### config.mk
export PLATFORM = ihp-sg13g2
export DESIGN_NAME = spi_flash_id_responder
export DESIGN_NICKNAME = d
export VERILOG_FILES = /design/src/rtl/spi_flash_id_responder.sv
export SDC_FILE = /design/constraint.sdc
export NUM_CORES = 1
export LEC_CHECK = 0
export BUFFER_PORTS_ARGS = -buffer_cell sg13g2_buf_2
export CORE_MARGIN = 22
export CORE_UTILIZATION = 35
export CTS_BUF_LIST = sg13g2_buf_4 sg13g2_buf_8
export DETAILED_ROUTE_END_ITERATION = 16
export PLACE_DENSITY = 0.59
export REMOVE_ABC_BUFFERS = 1
export SLEW_MARGIN = 20
export SYNTH_ARGS = -nofsm -noshare
export SYNTH_HDL_FRONTEND = slang
export SYNTH_SLANG_ARGS = --single-unit
### constraint.sdc
create_clock -name sys_clk -period 3.1 [get_ports sys_clk]
set_input_delay 0.31 -clock sys_clk [delete_from_list [all_inputs] [get_ports sys_clk]]
set_output_delay 0.31 -clock sys_clk [all_outputs]
set_load 0.02 [all_outputs]
### src/rtl/spi_flash_id_responder.sv
// SPI mode-0 slave emulating the RDID/RDSR front end of a serial NOR flash.
// SCK, CS_n and MOSI are oversampled in the sys_clk domain.
module spi_flash_id_responder #(
    parameter logic [23:0] JEDEC_ID = 24'h202015,
    parameter logic [7:0]  STATUS   = 8'h00
) (
    input  logic       sys_clk,
    input  logic       sys_rst_n,
    input  logic       spi_sck,
    input  logic       spi_cs_n,
    input  logic       spi_mosi,
    output logic       spi_miso,
    output logic       spi_miso_oe,
    output logic [7:0] cmd_code,
    output logic       cmd_valid,
    output logic       id_sent,
    output logic [7:0] rdid_count
);

    typedef enum logic [2:0] {
        S_IDLE,
        S_CMD,
        S_RESP_ID,
        S_RESP_SR,
        S_IGNORE
    } state_t;

    state_t state, state_nxt;

    logic sck_s1, sck_s2, sck_d;
    logic cs_s1, cs_s2, cs_d;
    logic mosi_s1, mosi_s2;

    logic       sck_rise, sck_fall, cs_fall, cs_high;
    logic [2:0] bit_cnt;
    logic [1:0] byte_idx, byte_nxt;
    logic [7:0] rx_sh, tx_sh, cmd_byte, id_byte;
    logic       miso_r, started, cmd_done;

    always_ff @(posedge sys_clk or negedge sys_rst_n) begin
        if (!sys_rst_n) begin
            sck_s1  <= 1'b0;
            sck_s2  <= 1'b0;
            sck_d   <= 1'b0;
            cs_s1   <= 1'b1;
            cs_s2   <= 1'b1;
            cs_d    <= 1'b1;
            mosi_s1 <= 1'b0;
            mosi_s2 <= 1'b0;
        end else begin
            sck_s1  <= spi_sck;
            sck_s2  <= sck_s1;
            sck_d   <= sck_s2;
            cs_s1   <= spi_cs_n;
            cs_s2   <= cs_s1;
            cs_d    <= cs_s2;
            mosi_s1 <= spi_mosi;
            mosi_s2 <= mosi_s1;
        end
    end

    assign sck_rise = sck_s2 & ~sck_d;
    assign sck_fall = ~sck_s2 & sck_d;
    assign cs_fall  = ~cs_s2 & cs_d;
    assign cs_high  = cs_s2;

    assign cmd_byte = {rx_sh[6:0], mosi_s2};
    assign cmd_done = (state == S_CMD) && sck_rise && (bit_cnt == 3'd7);
    assign byte_nxt = (byte_idx == 2'd2) ? 2'd0 : byte_idx + 2'd1;

    always_comb begin
        case (byte_nxt)
            2'd1:    id_byte = JEDEC_ID[15:8];
            2'd2:    id_byte = JEDEC_ID[7:0];
            default: id_byte = JEDEC_ID[23:16];
        endcase
    end

    always_ff @(posedge sys_clk or negedge sys_rst_n) begin
        if (!sys_rst_n) state <= S_IDLE;
        else            state <= state_nxt;
    end

    always_comb begin
        state_nxt = state;
        if (cs_high) begin
            state_nxt = S_IDLE;
        end else begin
            case (state)
                S_IDLE: if (cs_fall) state_nxt = S_CMD;
                S_CMD: begin
                    if (cmd_done) begin
                        if (cmd_byte == 8'h9F)      state_nxt = S_RESP_ID;
                        else if (cmd_byte == 8'h05) state_nxt = S_RESP_SR;
                        else                        state_nxt = S_IGNORE;
                    end
                end
                default: state_nxt = state;
            endcase
        end
    end

    always_comb begin
        spi_miso_oe = 1'b0;
        spi_miso    = 1'b0;
        if (state == S_RESP_ID || state == S_RESP_SR) begin
            spi_miso_oe = 1'b1;
            spi_miso    = miso_r;
        end
    end

    // tx_sh holds the byte being shifted; byte_idx names that byte
    always_ff @(posedge sys_clk or negedge sys_rst_n) begin
        if (!sys_rst_n) begin
            bit_cnt    <= 3'd0;
            byte_idx   <= 2'd0;
            rx_sh      <= 8'h00;
            tx_sh      <= 8'h00;
            miso_r     <= 1'b0;
            started    <= 1'b0;
            cmd_code   <= 8'h00;
            cmd_valid  <= 1'b0;
            id_sent    <= 1'b0;
            rdid_count <= 8'h00;
        end else begin
            cmd_valid <= 1'b0;
            id_sent   <= 1'b0;
            if (cs_high) begin
                bit_cnt <= 3'd0;
                miso_r  <= 1'b0;
                started <= 1'b0;
            end else begin
                case (state)
                    S_IDLE: begin
                        if (cs_fall) begin
                            bit_cnt <= 3'd0;
                            rx_sh   <= 8'h00;
                        end
                    end
                    S_CMD: begin
                        if (sck_rise) begin
                            rx_sh   <= cmd_byte;
                            bit_cnt <= bit_cnt + 3'd1;
                        end
                        if (cmd_done) begin
                            cmd_code  <= cmd_byte;
                            cmd_valid <= 1'b1;
                            byte_idx  <= 2'd0;
                            started   <= 1'b0;
                            miso_r    <= 1'b0;
                            tx_sh     <= (cmd_byte == 8'h05) ? STATUS
                                                             : JEDEC_ID[23:16];
                        end
                    end
                    S_RESP_ID, S_RESP_SR: begin
                        if (sck_fall) begin
                            miso_r  <= tx_sh[7];
                            started <= 1'b1;
                            bit_cnt <= bit_cnt + 3'd1;
                            if (bit_cnt == 3'd7) begin
                                byte_idx <= byte_nxt;
                                tx_sh    <= (state == S_RESP_SR) ? STATUS
                                                                 : id_byte;
                            end else begin
                                tx_sh <= {tx_sh[6:0], 1'b0};
                            end
                        end else if (sck_rise && state == S_RESP_ID && started
                                     && bit_cnt == 3'd0 && byte_idx == 2'd0) begin
                            // master is sampling bit 0 of byte2
                            id_sent <= 1'b1;
                            if (rdid_count != 8'hFF)
                                rdid_count <= rdid_count + 8'd1;
                        end
                    end
                    default: ;
                endcase
            end
        end
    end

endmodule

### Word level (Yosys, flattened, before mapping)

Cells that the tools add are included.

| word-level totals | value |
|---|---|
| input port bits | 5 |
| register bits after elaboration | 51 |
| logic and storage cells | 113 |
| output and inout bits | 20 |

| operators by class | value |
|---|---|
| $add $sub $neg | 3 |
| reductions and logical operators | 24 |
| muxes and demuxes | 42 |
| bitwise logic cells | 7 |
| eq/ne operators | 18 |

Operators with widths:

| operator | number |
|---|---|
| 2-to-1 mux 3 bit | 9 |
| 2-to-1 mux 8 bit | 3 |
| 2-to-1 mux 6 bit | 3 |
| case mux 8 bit (2 select lines) | 1 |
| 2-to-1 mux 1 bit | 14 |
| 2-to-1 mux 7 bit | 2 |
| case mux 7 bit (2 select lines) | 1 |
| inequality test 3 bit (second input constant) | 4 |
| AND reduction 4 bit | 3 |
| inequality test 2 bit (second input constant) | 5 |
| AND reduction 5 bit | 2 |
| case mux 3 bit (3 select lines) | 1 |
| AND reduction 3 bit | 3 |
| adder 8 x 1 -> 8 bit (second input constant) | 1 |
| equality test 8 x 3 -> 1 bit (second input constant) | 1 |
| equality test 8 bit (second input constant) | 1 |
| 2-to-1 mux 2 bit | 4 |
| inequality test 8 bit (second input constant) | 1 |
| equality test 3 x 2 -> 1 bit (second input constant) | 2 |
| logical AND 1 bit | 6 |
| zero test 3 bit | 2 |
| case mux 3 bit (2 select lines) | 1 |
| nonzero test 3 bit | 2 |
| equality test 2 bit (second input constant) | 2 |
| 13 further kinds | 20 |

### Longest topological paths before layout

Gate-level depths: netlist of run 1.

| depth | value |
|---|---|
| depth in word-level cells | 10 |
| depth in mapped cells | 8 |
| mapped depth without buffers | 5 |

### Worst setup path before layout of run 1

No wires, ideal clock.

| timing | value |
|---|---|
| path kind | reg-to-reg |
| start | register bit_cnt[1] |
| end | register cmd_code[0] |
| data arrival time | 0.923 ns |
| slack | 2.055 ns |
| cell stages (with the launch flop) | 7 |
| data required time | 2.978 ns |
| buffers on the path | 2 |
| period minus slack after synthesis | 1.045 ns |
| library setup time | 0.122 ns |
| path through | dfrbpq_1 -> nand3_1 -> buf_2 -> or3_1 -> nor2_2 -> buf_8 -> mux2_1 |

| between the ends | value |
|---|---|
| longest elaborated chain between the ends | 3 |

RTL lines:

| what | RTL line | RTL |
|---|---|---|
| start: declaration | 35 | `logic [2:0] bit_cnt;` |
| start signal: assignment | 143 | `bit_cnt <= bit_cnt + 3'd1;` |
| start signal: assignment | 159 | `bit_cnt <= bit_cnt + 3'd1;` |
| equality test 3 bit | 68 | `assign cmd_done = (state == S_CMD) && sck_rise && (bit_cnt == 3'd7);` |
| logical AND 1 bit | 68 |  |
| AND reduction 3 bit (no line) | - |  |
| end signal: assignment | 146 | `cmd_code <= cmd_byte;` |
| end: declaration | 14 | `output logic [7:0] cmd_code,` |

Every way passes these cells.
A chain may end at the register's enable or synchronous reset.

### Final worst setup path of run 1

| timing | value |
|---|---|
| start | register bit_cnt[1] |
| end | register cmd_code[2] |

The elaborated chain is that of the path after synthesis.

==> results of run 1 <==
-- where the power goes --
group          internal [µW]  switching [µW]
clock                    112             142
combinational           9.77            20.7
sequential               893            5.71
total                   1010             169
-- cells by family after synthesis --
logic type | Yosys count | synth area share (%)
AOI/OAI and AO/OA | 36 | 8.18
buffers and inverters | 24 | 5.53
muxes | 12 | 5.22
and+or+nand+nor | 85 | 19.4
xor gates and xnor gates | 5 | 1.74
DFF | 51 | 59.9
-- Yosys cell counts, types with 3 or more instances --
cell type  number  area [µm²]
nand2_1        20         145
nand2b_1        5        45.4
nor3_1          3        27.2
mux2_1         12         218
nand3b_1        3        38.1
xnor2_1         4        58.1
or2_1           3        27.2
dfrbpq_1       51        2500
inv_1          15        81.6
nand3_1        12         109
nor4_1          5        54.4
and2_1          7        63.5
nor2b_1         3        27.2
o21ai_1        24         218
a21oi_1         8        72.6
nand4_1         6        65.3
buf_8           4        94.3
nor2_1          7        50.8
-- per-stage QoR --
stage,worst slack (ns),utilization [%],hold WS [ns],total power (µW)
after floorplan,1.78,-,0.184,924
after global placement,1.69,37.7,0.185,942
after detailed placement,1.63,37.7,0.184,942
after CTS,1.62,39.0,0.146,1190
after global routing,1.46,39.0,0.127,1220
final,1.62,39.0,0.155,1180
-- final timing paths --
path | slack, ns | startpoint | to | depth (start not counted)
max | 1.62 | bit_cnt[1]$_DFFE_PN0P_ | cmd_code[2]$_DFFE_PN0P_ | 5
min | 0.16 | spi_mosi | mosi_s1$_DFF_PN0_ | 1
max reg2reg | 1.62 | bit_cnt[1]$_DFFE_PN0P_ | cmd_code[2]$_DFFE_PN0P_ | 5
min reg2reg | 0.20 | mosi_s1$_DFF_PN0_ | mosi_s2$_DFF_PN0_ | 0
max in group asynchronous | 2.12 | sys_rst_n | cmd_code[3]$_DFFE_PN0P_ | 4
min in group asynchronous | 0.28 | sys_rst_n | cs_d$_DFF_PN1_ | 1
-- layout by cell type (no fill, tap or decap), types with 2 or more instances in the layout --
| master | synthesis | final |
|---|---|---|
| xnor2_1 | 4 | 4 |
| buf_1 | 1 | 15 |
| inv_1 | 15 | 20 |
| nor2b_1 | 3 | 3 |
| or2_1 | 3 | 3 |
| nand3b_1 | 3 | 3 |
| nand2_1 | 20 | 20 |
| o21ai_1 | 24 | 24 |
| or3_1 | 2 | 2 |
| and2_1 | 7 | 7 |
| mux2_1 | 12 | 12 |
| nor3_1 | 3 | 3 |
| nand2b_1 | 5 | 5 |
| and3_1 | 2 | 2 |
| nor2_2 | 2 | 2 |
| buf_2 | 2 | 24 |
| dfrbpq_1 | 51 | 51 |
| a21oi_1 | 8 | 8 |
| nor2_1 | 7 | 7 |
| a21o_1 | 2 | 2 |
| nand3_1 | 12 | 12 |
| nor4_1 | 5 | 5 |
| nand4_1 | 6 | 6 |
| buf_4 | 2 | 9 |
-- worst max-delay path, cell delays in order (launching register included) --
cell and delay [ns]:
dfrbpq_1 0.27, nand3_1 0.31, or3_1 0.28, nor2_2 0.07, buf_1 0.22, mux2_1 0.22
-- per-layer routing --
metal	vias to the layer above	wire length (µm)	track usage (%)
Metal1	857	-	-
Metal5	-	0	0
Metal3	17	2950	6.34
Metal2	730	3270	9.57
Metal4	0	61	0
-- registers in the layout, summed over array words and instances (netlist names) --
| signal | cells |
|---|---|
| miso_r | 1 |
| cs_s1 | 1 |
| started | 1 |
| cmd_valid | 1 |
| mosi_s2 | 1 |
| tx_sh | 8 |
| mosi_s1 | 1 |
| sck_s2 | 1 |
| cmd_code | 8 |
| cs_d | 1 |
| sck_s1 | 1 |
| cs_high | 1 |
| bit_cnt | 3 |
| state | 3 |
| sck_d | 1 |
| rx_sh | 7 |
| rdid_count | 8 |
| byte_idx | 2 |
| id_sent | 1 |
-- area by class of cell --
| cell class | instances | area, µm² |
|---|---|---|
| fill | 719 | 7030 |
| sequential | 51 | 2500 |
| multi-input combinational | 138 | 1440 |
| timing repair buffer | 39 | 327 |
| clock buffer | 9 | 131 |
| inverter | 15 | 81.6 |
| clock inverter | 5 | 27.2 |
==> metrics.txt, run 1 <==
worst path required time between 3 and 4 ns; Area growth syn-to-layout 8.05%; Design Area, Final roughly 4500 µm²; DRC errors left 0; vias per cell around 6.2; global-route wire length before repair between 10 and 15 mm; max-cap violations 0; outcome finished, final reports clean; synth warn 1; Most used DFF post-synth dfrbpq_1; nets@finish around 260; Critical Path AT approximately 1.6 ns; final RePlAce weighted congestion slightly below 0.5; post-synthesis sequential area ratio 59.9%; Tightest Pin Transition between 0.3 and 0.4 ns; vias in the first global route 1641; Layout Cells excl Fill about 260; worst hold path class input pin to register; die height 153 µm; Pwr Density approximately 260 nW/µm²; via count ~1600; DP HPWL 4.70 mm; Worst setup EP type register; fmax around 0.67 GHz; CTS Buf Count 9; Syn Std Cell Area approximately 4200 µm²; crit-path max FO 8; max-fanout violation count 0; worst vdd ir 0.00166 V; synthesis-stage register bit count between 50 and 60; Starting Density between 30 and 40%; area of the die roughly 23000 µm²; core box area about 12000 µm²; largest net degree at the start of global routing 9; Placement Cell Area 4350 µm²; Post-CTS Setup Inserts 0; clock insertion delay at the later pin of the skew report ~0.24 ns; Antenna diodes 0; IO Count 25; initial antenna violation count 0; leak pwr approximately 0.46 µW; share of cells above drive strength 1 15.6%; # clock sinks 51; num tapcells 0; Rel. slew slack between 80% and 90%; root buffer cell buf_4; cts hold-fix bufs 0; unrepaired setup endpoints after global routing false; final setup vio count 0; Cells after DPL between 200 and 250; port bufs 24; Avg Inst Size Synth around 20 µm²; Setup Skew between 0.005 and 0.006 ns; gr usage total 3.88%; Worst-path clk slew around 0.05 ns; setup TNS 0 ns; Hold Violations, Final 0; gr ovfl total 0; CP Launch Type register; Cells after Synth 213; Netlist cell types 33; maximum clock insertion buffer count 2; post-cts sizing count 0; final WL ~6.3 mm; DRT Pass-1 Iters 4; fin. max-slew vios 0; CP Class register to register; clock period minus worst slack between 1 and 1.5 ns; WL/cell between 20 and 25 µm; Final ANT Viol Nets 0; TritonCTS clock tree done; initial DRC count 43; row count 28; Final Cycle Share 47.8%; chip width 153 µm; H-Tree Depth 3
Note: power is estimated with default switching activity, not from simulation.
==> inputs of run 2 (changes only) <==
==> constraint.sdc (replaced) <==
create_clock -name sys_clk -period 1.5 [get_ports sys_clk]
set_input_delay 0.15 -clock sys_clk [delete_from_list [all_inputs] [get_ports sys_clk]]
set_output_delay 0.15 -clock sys_clk [all_outputs]
set_load 0.02 [all_outputs]
==> run 2 against run 1 <==
  * Via count fell by 1.0%
  * First-iteration DRC count fell by 30%
  * Highest routed layer unchanged
  * Global-route usage fell by 0.055 points
  * Largest cell class unchanged
  * Setup slack got worse by 1.4 ns
==> metrics.txt, run 2 (synthesis gave the netlist of run 1 again) <==
outcome finished, final reports clean; net switching power figure 334 µW (+98%); leading registers by flop count cmd_code: 8 flops, rdid_count: 8 flops, tx_sh: 8 flops; Placement Cell Area 4370 µm² (+0.50%); Antenna diodes 0 (unchanged); fin. max-slew vios 0 (unchanged); clock period minus worst slack 1.29 ns (-0.194 ns); worst path required time 1.61 ns (-1.62 ns); vias per cell 6.06 (-2.9%); Post-CTS Setup Inserts 0 (unchanged); post-cts sizing count 0 (unchanged); row count 28 (unchanged); worst hold path class input pin to async pin; final setup vio count 0 (unchanged); worst reg2reg startpoint bit_cnt[1]$_DFFE_PN0P_; num tapcells 0 (unchanged); root buffer cell buf_4; maximum clock insertion buffer count 2 (unchanged); CP max stage delay 0.27 ns (-0.04 ns); internal power 2100 µW (+110%); vias in the first global route 1716 (+4.6%); initial antenna violation count 0 (unchanged); WL/cell 23.2 µm (-5.0%); max-fanout violation count 0 (unchanged); CP Launch Type register; DRT Pass-1 Iters 4 (unchanged); Area growth syn-to-layout 9.75%; Critical Path AT 1.40 ns (-0.21 ns); worst vdd ir 0.00414 V (+150%); worst path cell trace nand3_1, buf_1, nor3_1, o21ai_1, buf_1, o21ai_1, o21ai_1; clock insertion delay at the later pin of the skew report 0.23 ns (about the same); largest net degree at the start of global routing 9 (unchanged); max-cap violations 0 (unchanged); sequential cell area 2500 µm² (unchanged); CP Class register to register; area of the multi-input gates 1440 µm² (unchanged); crit-path max FO 8 (unchanged); TritonCTS clock tree done; power share of the clock group 21.0% (-0.5 points); switching share of power 13.7% (-0.55 points); DP HPWL 4.64 mm (-1.2%); Sequential Power Share 76.2% (+0.3 points); final RePlAce weighted congestion 0.487 (-0.39%); fmax 0.776 GHz (+15%); Setup Skew 0.00241 ns (-0.00275 ns); # clock sinks 51 (unchanged); die height 153 µm (unchanged); Rel. slew slack 87.3% (+3.0 points); Hold Violations, Final 0 (unchanged); post-layout util 39.7% (+0.61 points); H-Tree Depth 3 (unchanged); Pwr Density 533 nW/µm² (+100%); via count 1588 (-1.0%); chip width 153 µm (unchanged); Tightest Pin Transition 0.319 ns (-0.0747 ns); unrepaired setup endpoints after global routing false; Design Area, Final 4570 µm² (+1.6%); gr usage total 3.83% (-0.055 points); most frequent cells in the layout 51 x dfrbpq_1, 24 x o21ai_1, 24 x buf_2, 20 x inv_1, 20 x nand2_1; area of the die 23400 µm² (unchanged); crit path from bit_cnt[1]$_DFFE_PN0P_; initial DRC count 30 (-30%); DRC errors left 0 (unchanged); Final ANT Viol Nets 0 (unchanged); global-route wire length before repair 10.0 mm (-0.22%); Logic pwr share 2.8% (+0.2 points); Worst setup EP type register; core box area 11500 µm² (unchanged); Final Cycle Share 85.9% (+38 points); Worst-path clk slew 0.05 ns (about the same); most frequent CP cell o21ai_1; share of cells above drive strength 1 15.6% (+0.085 points); PnR worst setup slack 0.212 ns (-1.41 ns); final WL 6.08 mm (-3.2%); Starting Density 36.1% (unchanged); nets@finish 264 (+1.9%); pre-CTS WS 0.215 ns (-1.42 ns); Filler Cell Count 737 (+2.5%); Slowest cell on crit path dfrbpq_1; port bufs 24 (unchanged); setup TNS 0 ns (unchanged); gr ovfl total 0 (unchanged); leak pwr 0.449 µW (-1.7%); Hold Slack 0.157 ns (+0.00181 ns); IO Count 25 (unchanged); CTS Buf Count 9 (unchanged); commonest non-fill, non-tap cell in the layout dfrbpq_1
==> run 2: cell count changes in the layout (fill, tap and decap cells not counted) <==
cell	before	now
dlygate4sd3_1	0	3
buf_1	15	16
buf_4	9	10
==> run 2: repair_timing <==
item                                    CTS  global route
hold buffers                              2             1
hold endpoints to repair                  2             1
endpoints found under the setup margin    0             0
==> run 2: power by group through the flow <==
stage,clock [µW],combinational (µW),sequential [µW]
floorplan,0,28.3,1880
global placement,0,64.1,1880
global route,584,76.4,1860
finish,511,68.1,1860
CTS,538,67.6,1860
detailed placement,0,64.1,1880
==> run 2: final cells by class <==
class	instances	area share (%)
multi-input combinational	138	31.5
sequential	51	54.6
timing repair buffer	44	8.69
inverter	15	1.79
clock inverter	5	0.595
clock buffer	9	2.86
==> run 2: worst max-delay path: cells and delay by family (launching register included) <==
family,cells,cell delay [ns]
DFF,1,0.27
AOI/OAI and AO/OA,3,0.32
and+or+nand+nor,2,0.26
buffers and inverters,2,0.31
==> run 2: per-stage QoR <==
stage | power [µW] | instances
floorplan | 1910 | 204
global placement | 1950 | 245
detailed placement | 1950 | 245
CTS | 2460 | 261
global route | 2520 | 262
finish | 2440 | 262
==> run 2: final timing paths <==
check / to / slack (ns) / depth (start not counted)
max in group asynchronous: rdid_count[0]$_DFFE_PN0P_ / 0.92 / 3
hold / removal: rx_sh[5]$_DFFE_PN0P_ / 0.16 / 1
setup / recovery: byte_idx[1]$_DFFE_PN0P_ / 0.21 / 7
hold reg to reg: sck_s2$_DFF_PN0_ / 0.20 / 0
min in group sys_clk: sck_s2$_DFF_PN0_ / 0.20 / 0
setup reg to reg: byte_idx[1]$_DFFE_PN0P_ / 0.21 / 7
==> run 2: metal layers <==
layer   vias up  wire [µm]  GRT usage (%)
Metal2      708       3290           9.51
Metal3        9       2770           6.19
Metal4        0         13              0
Metal5        -          0              0
Metal1      871          -              -
==> inputs of run 3 (changes only) <==
--- a/config.mk
+++ b/config.mk
@@ -5,8 +5,8 @@
 export SDC_FILE = /design/constraint.sdc
 export NUM_CORES = 1
 export LEC_CHECK = 0
+export ABC_AREA = 1
 export BUFFER_PORTS_ARGS = -buffer_cell sg13g2_buf_2
-export CORE_MARGIN = 22
 export CORE_UTILIZATION = 35
 export CTS_BUF_LIST = sg13g2_buf_4 sg13g2_buf_8
 export DETAILED_ROUTE_END_ITERATION = 16
==> run 3 against run 2 <==
  * Area after synthesis up 3.9%
  * First-iteration DRC count grew to 4.5 times the previous value
  * Worst hold slack lost 0.032 ns
  * Wire length grew 6.9%
  * Setup slack better by 0.0035 ns
  * Utilization grew 0.12 points
  * Total power increased by 14%
  * Largest power group unchanged
  * Final cell count rose by 27%
  * Highest routed layer unchanged
  * Sequential share of layout area decreased by 3.0 points
  * Sequential cell count did not move
  * Synthesized cell count increased by 30%
  * Sequential power rose by 9%
==> metrics.txt, run 3 <==
Netlist cell types 24 (-27%); Antenna diodes 0 (unchanged); global-route wire length before repair 10.7 mm (+6.6%); post-synthesis simple-gate area fraction 29.0% (+9.7 points); chip width 146 µm (-4.5%); Area growth syn-to-layout 11.6%; Starting Density 35.6% (-0.51 points); core box area 12200 µm² (+5.4%); via count 1858 (+17%); port bufs 24 (unchanged); Setup Skew 0.00382 ns (+0.00141 ns); commonest non-fill, non-tap cell in the layout nand2_1; Rel. slew slack 84.7% (-2.6 points); Critical Path AT 1.40 ns (about the same); leak pwr 0.474 µW (+5.6%); fmax 0.778 GHz (+0.28%); gr ovfl total 0 (unchanged); outcome finished, final reports clean; initial DRC count 134 (+350%); Tightest Pin Transition 0.383 ns (+0.0643 ns); row count 29 (+3.6%); num tapcells 0 (unchanged); initial antenna violation count 0 (unchanged); DRC errors left 0 (unchanged); pre-CTS WS 0.242 ns (+0.0263 ns); most common cell in the synthesized netlist nand2_1; Slowest cell on crit path nand4_1; vias in the first global route 1868 (+8.9%); CP Launch Type register; clock period minus worst slack 1.28 ns (-0.00354 ns); share of cells above drive strength 1 14.5% (-1.2 points); worst hold path class input pin to async pin; crit-path max FO 7 (-1); final setup vio count 0 (unchanged); synth warn 1 (unchanged); Cells after Synth 276 (+30%); max-cap violations 0 (unchanged); largest family of logic cells by synthesized area simple AND/OR/NAND/NOR gates; CP bufs+invs 0 (-2); top cell type's share of synthesized area 57.7% (-2.3 points); Final Cycle Share 85.6% (-0.24 points); die height 146 µm (-4.5%); worst path cell trace nand2_2, nor3_2, nand4_1, nand2_2, nand2_1, nand2_1; compound-gate portion of the synthesized area 6.70% (-1.5 points); IO Count 25 (unchanged); largest net degree at the start of global routing 9 (unchanged); post-synthesis sequential area ratio 57.7% (-2.3 points); Hold Violations, Final 0 (unchanged); Worst-path clk slew 0.05 ns (about the same); delay-heaviest family, CP simple AND/OR/NAND/NOR gates; vias per cell 5.60 (-7.7%); setup TNS 0 ns (unchanged); maximum clock insertion buffer count 2 (unchanged); nets@finish 334 (+27%); most frequent cells in the layout 84 x nand2_1, 51 x dfrbpq_1, 33 x inv_1, 27 x buf_2; final WL 6.50 mm (+6.9%); PnR worst setup slack 0.215 ns (+0.00354 ns); Avg Inst Size Synth 15.7 µm² (-20%); CTS Buf Count 9 (unchanged); Post-CTS Setup Inserts 0 (unchanged); CP max stage delay 0.38 ns (+0.11 ns); Syn Std Cell Area 4330 µm² (+3.9%); worst path required time 1.62 ns (about the same); DP HPWL 4.77 mm (+2.7%); synth top area cells dfrbpq_1 58%, nand2_1 14%, nand3_1 4.8%; post-synthesis mux area share 0% (-5.2 points); Most used DFF post-synth dfrbpq_1; Yosys top cell by area dfrbpq_1; Final ANT Viol Nets 0 (unchanged); area of the die 21400 µm² (-8.8%); unrepaired setup endpoints after global routing false; Pwr Density 577 nW/µm² (+8.3%); CP Class register to register; worst reg2reg startpoint rdid_count[0]$_DFFE_PN0P_; gr usage total 4.43% (+0.60 points); crit path from rdid_count[0]$_DFFE_PN0P_; max-fanout violation count 0 (unchanged); leading registers by flop count cmd_code: 8 flops, rdid_count: 8 flops, tx_sh: 8 flops; XOR/XNOR Fraction of Synth Area 1.01% (-0.74 points); DRT Pass-1 Iters 4 (unchanged); Worst setup EP type register; final RePlAce weighted congestion 0.475 (-2.5%); synthesis-stage register bit count 51 (unchanged); H-Tree Depth 3 (unchanged); commonest cells in the netlist 84 x nand2_1, 51 x dfrbpq_1, 28 x inv_1; worst vdd ir 0.00499 V (+20%); clock insertion delay at the later pin of the skew report 0.24 ns (about the same); WL/cell 19.6 µm (-16%); # clock sinks 51 (unchanged); fin. max-slew vios 0 (unchanged); TritonCTS clock tree done; root buffer cell buf_4
## run 3: cell count changes in the layout (fill, tap and decap cells not counted), sizes merged, moves of 3 or more
cell / previous run / this run
buf: 50 / 53
nand2: 20 / 88
nor2: 9 / 25
xnor2: 4 / 1
nand2b: 6 / 3
nand3: 12 / 23
and3: 3 / 0
and2: 7 / 0
nor4: 6 / 0
inv: 20 / 35
mux2: 12 / 0
## run 3: power by group
group / total (µW) / switching [µW] / internal, µW
Combinational: 239 / 149 / 90.3
Clock: 519 / 288 / 231
Sequential: 2030 / 45.9 / 1990
Total: 2790 / 483 / 2310
## run 3: cells by family (layout without fill, tap and decap cells)
kind of cell / Yosys count / count (layout)
xor gates and xnor gates: 3 / 3
DFF: 51 / 51
buffers and inverters: 35 / 91
and+or+nand+nor: 155 / 155
AOI/OAI and AO/OA: 32 / 32
## run 3: per-stage QoR
stage	cell area [µm²]	total power (µW)	instances	hold WS, ns	utilization [%]
floorplan	4260	2200	271	0.182	-
detailed placement	4630	2290	315	0.184	38.1
finish	4840	2790	332	0.125	39.8
global placement	4630	2290	315	0.185	38.1
global route	4840	2920	332	0.100	39.8
CTS	4820	2820	331	0.00336	39.6
## run 3: path summary, 6_finish.rpt
check,slack [ns],depth (start not counted),end
setup reg to reg,0.22,6,rdid_count[5]$_DFFE_PN0P_
max in group asynchronous,0.90,3,rdid_count[1]$_DFFE_PN0P_
setup / recovery,0.22,6,rdid_count[5]$_DFFE_PN0P_
hold / removal,0.13,1,tx_sh[1]$_DFFE_PN0P_
min in group sys_clk,0.20,0,mosi_s2$_DFF_PN0_
hold reg to reg,0.20,0,mosi_s2$_DFF_PN0_
## run 3: timing repair
| item | CTS | global route |
|---|---|---|
| hold endpoints to repair | 2 | 1 |
| gates resized for setup | 0 | 0 |
| hold buffers | 2 | 1 |
## run 3: layout make-up
class	instances	area (µm²)
multi-input combinational	190	1590
clock buffer	9	131
timing repair buffer	47	417
clock inverter	5	27.2
fill	773	7320
inverter	30	171
sequential	51	2500
## run 3: per-layer routing
layer	vias up	GRT usage (%)	part of all wire, %	wire [µm]
Metal5	-	0	0	0
Metal4	0	0	1.5	97
Metal3	23	7.62	47	3060
Metal2	806	10.4	51	3340
Metal1	1029	-	-	-
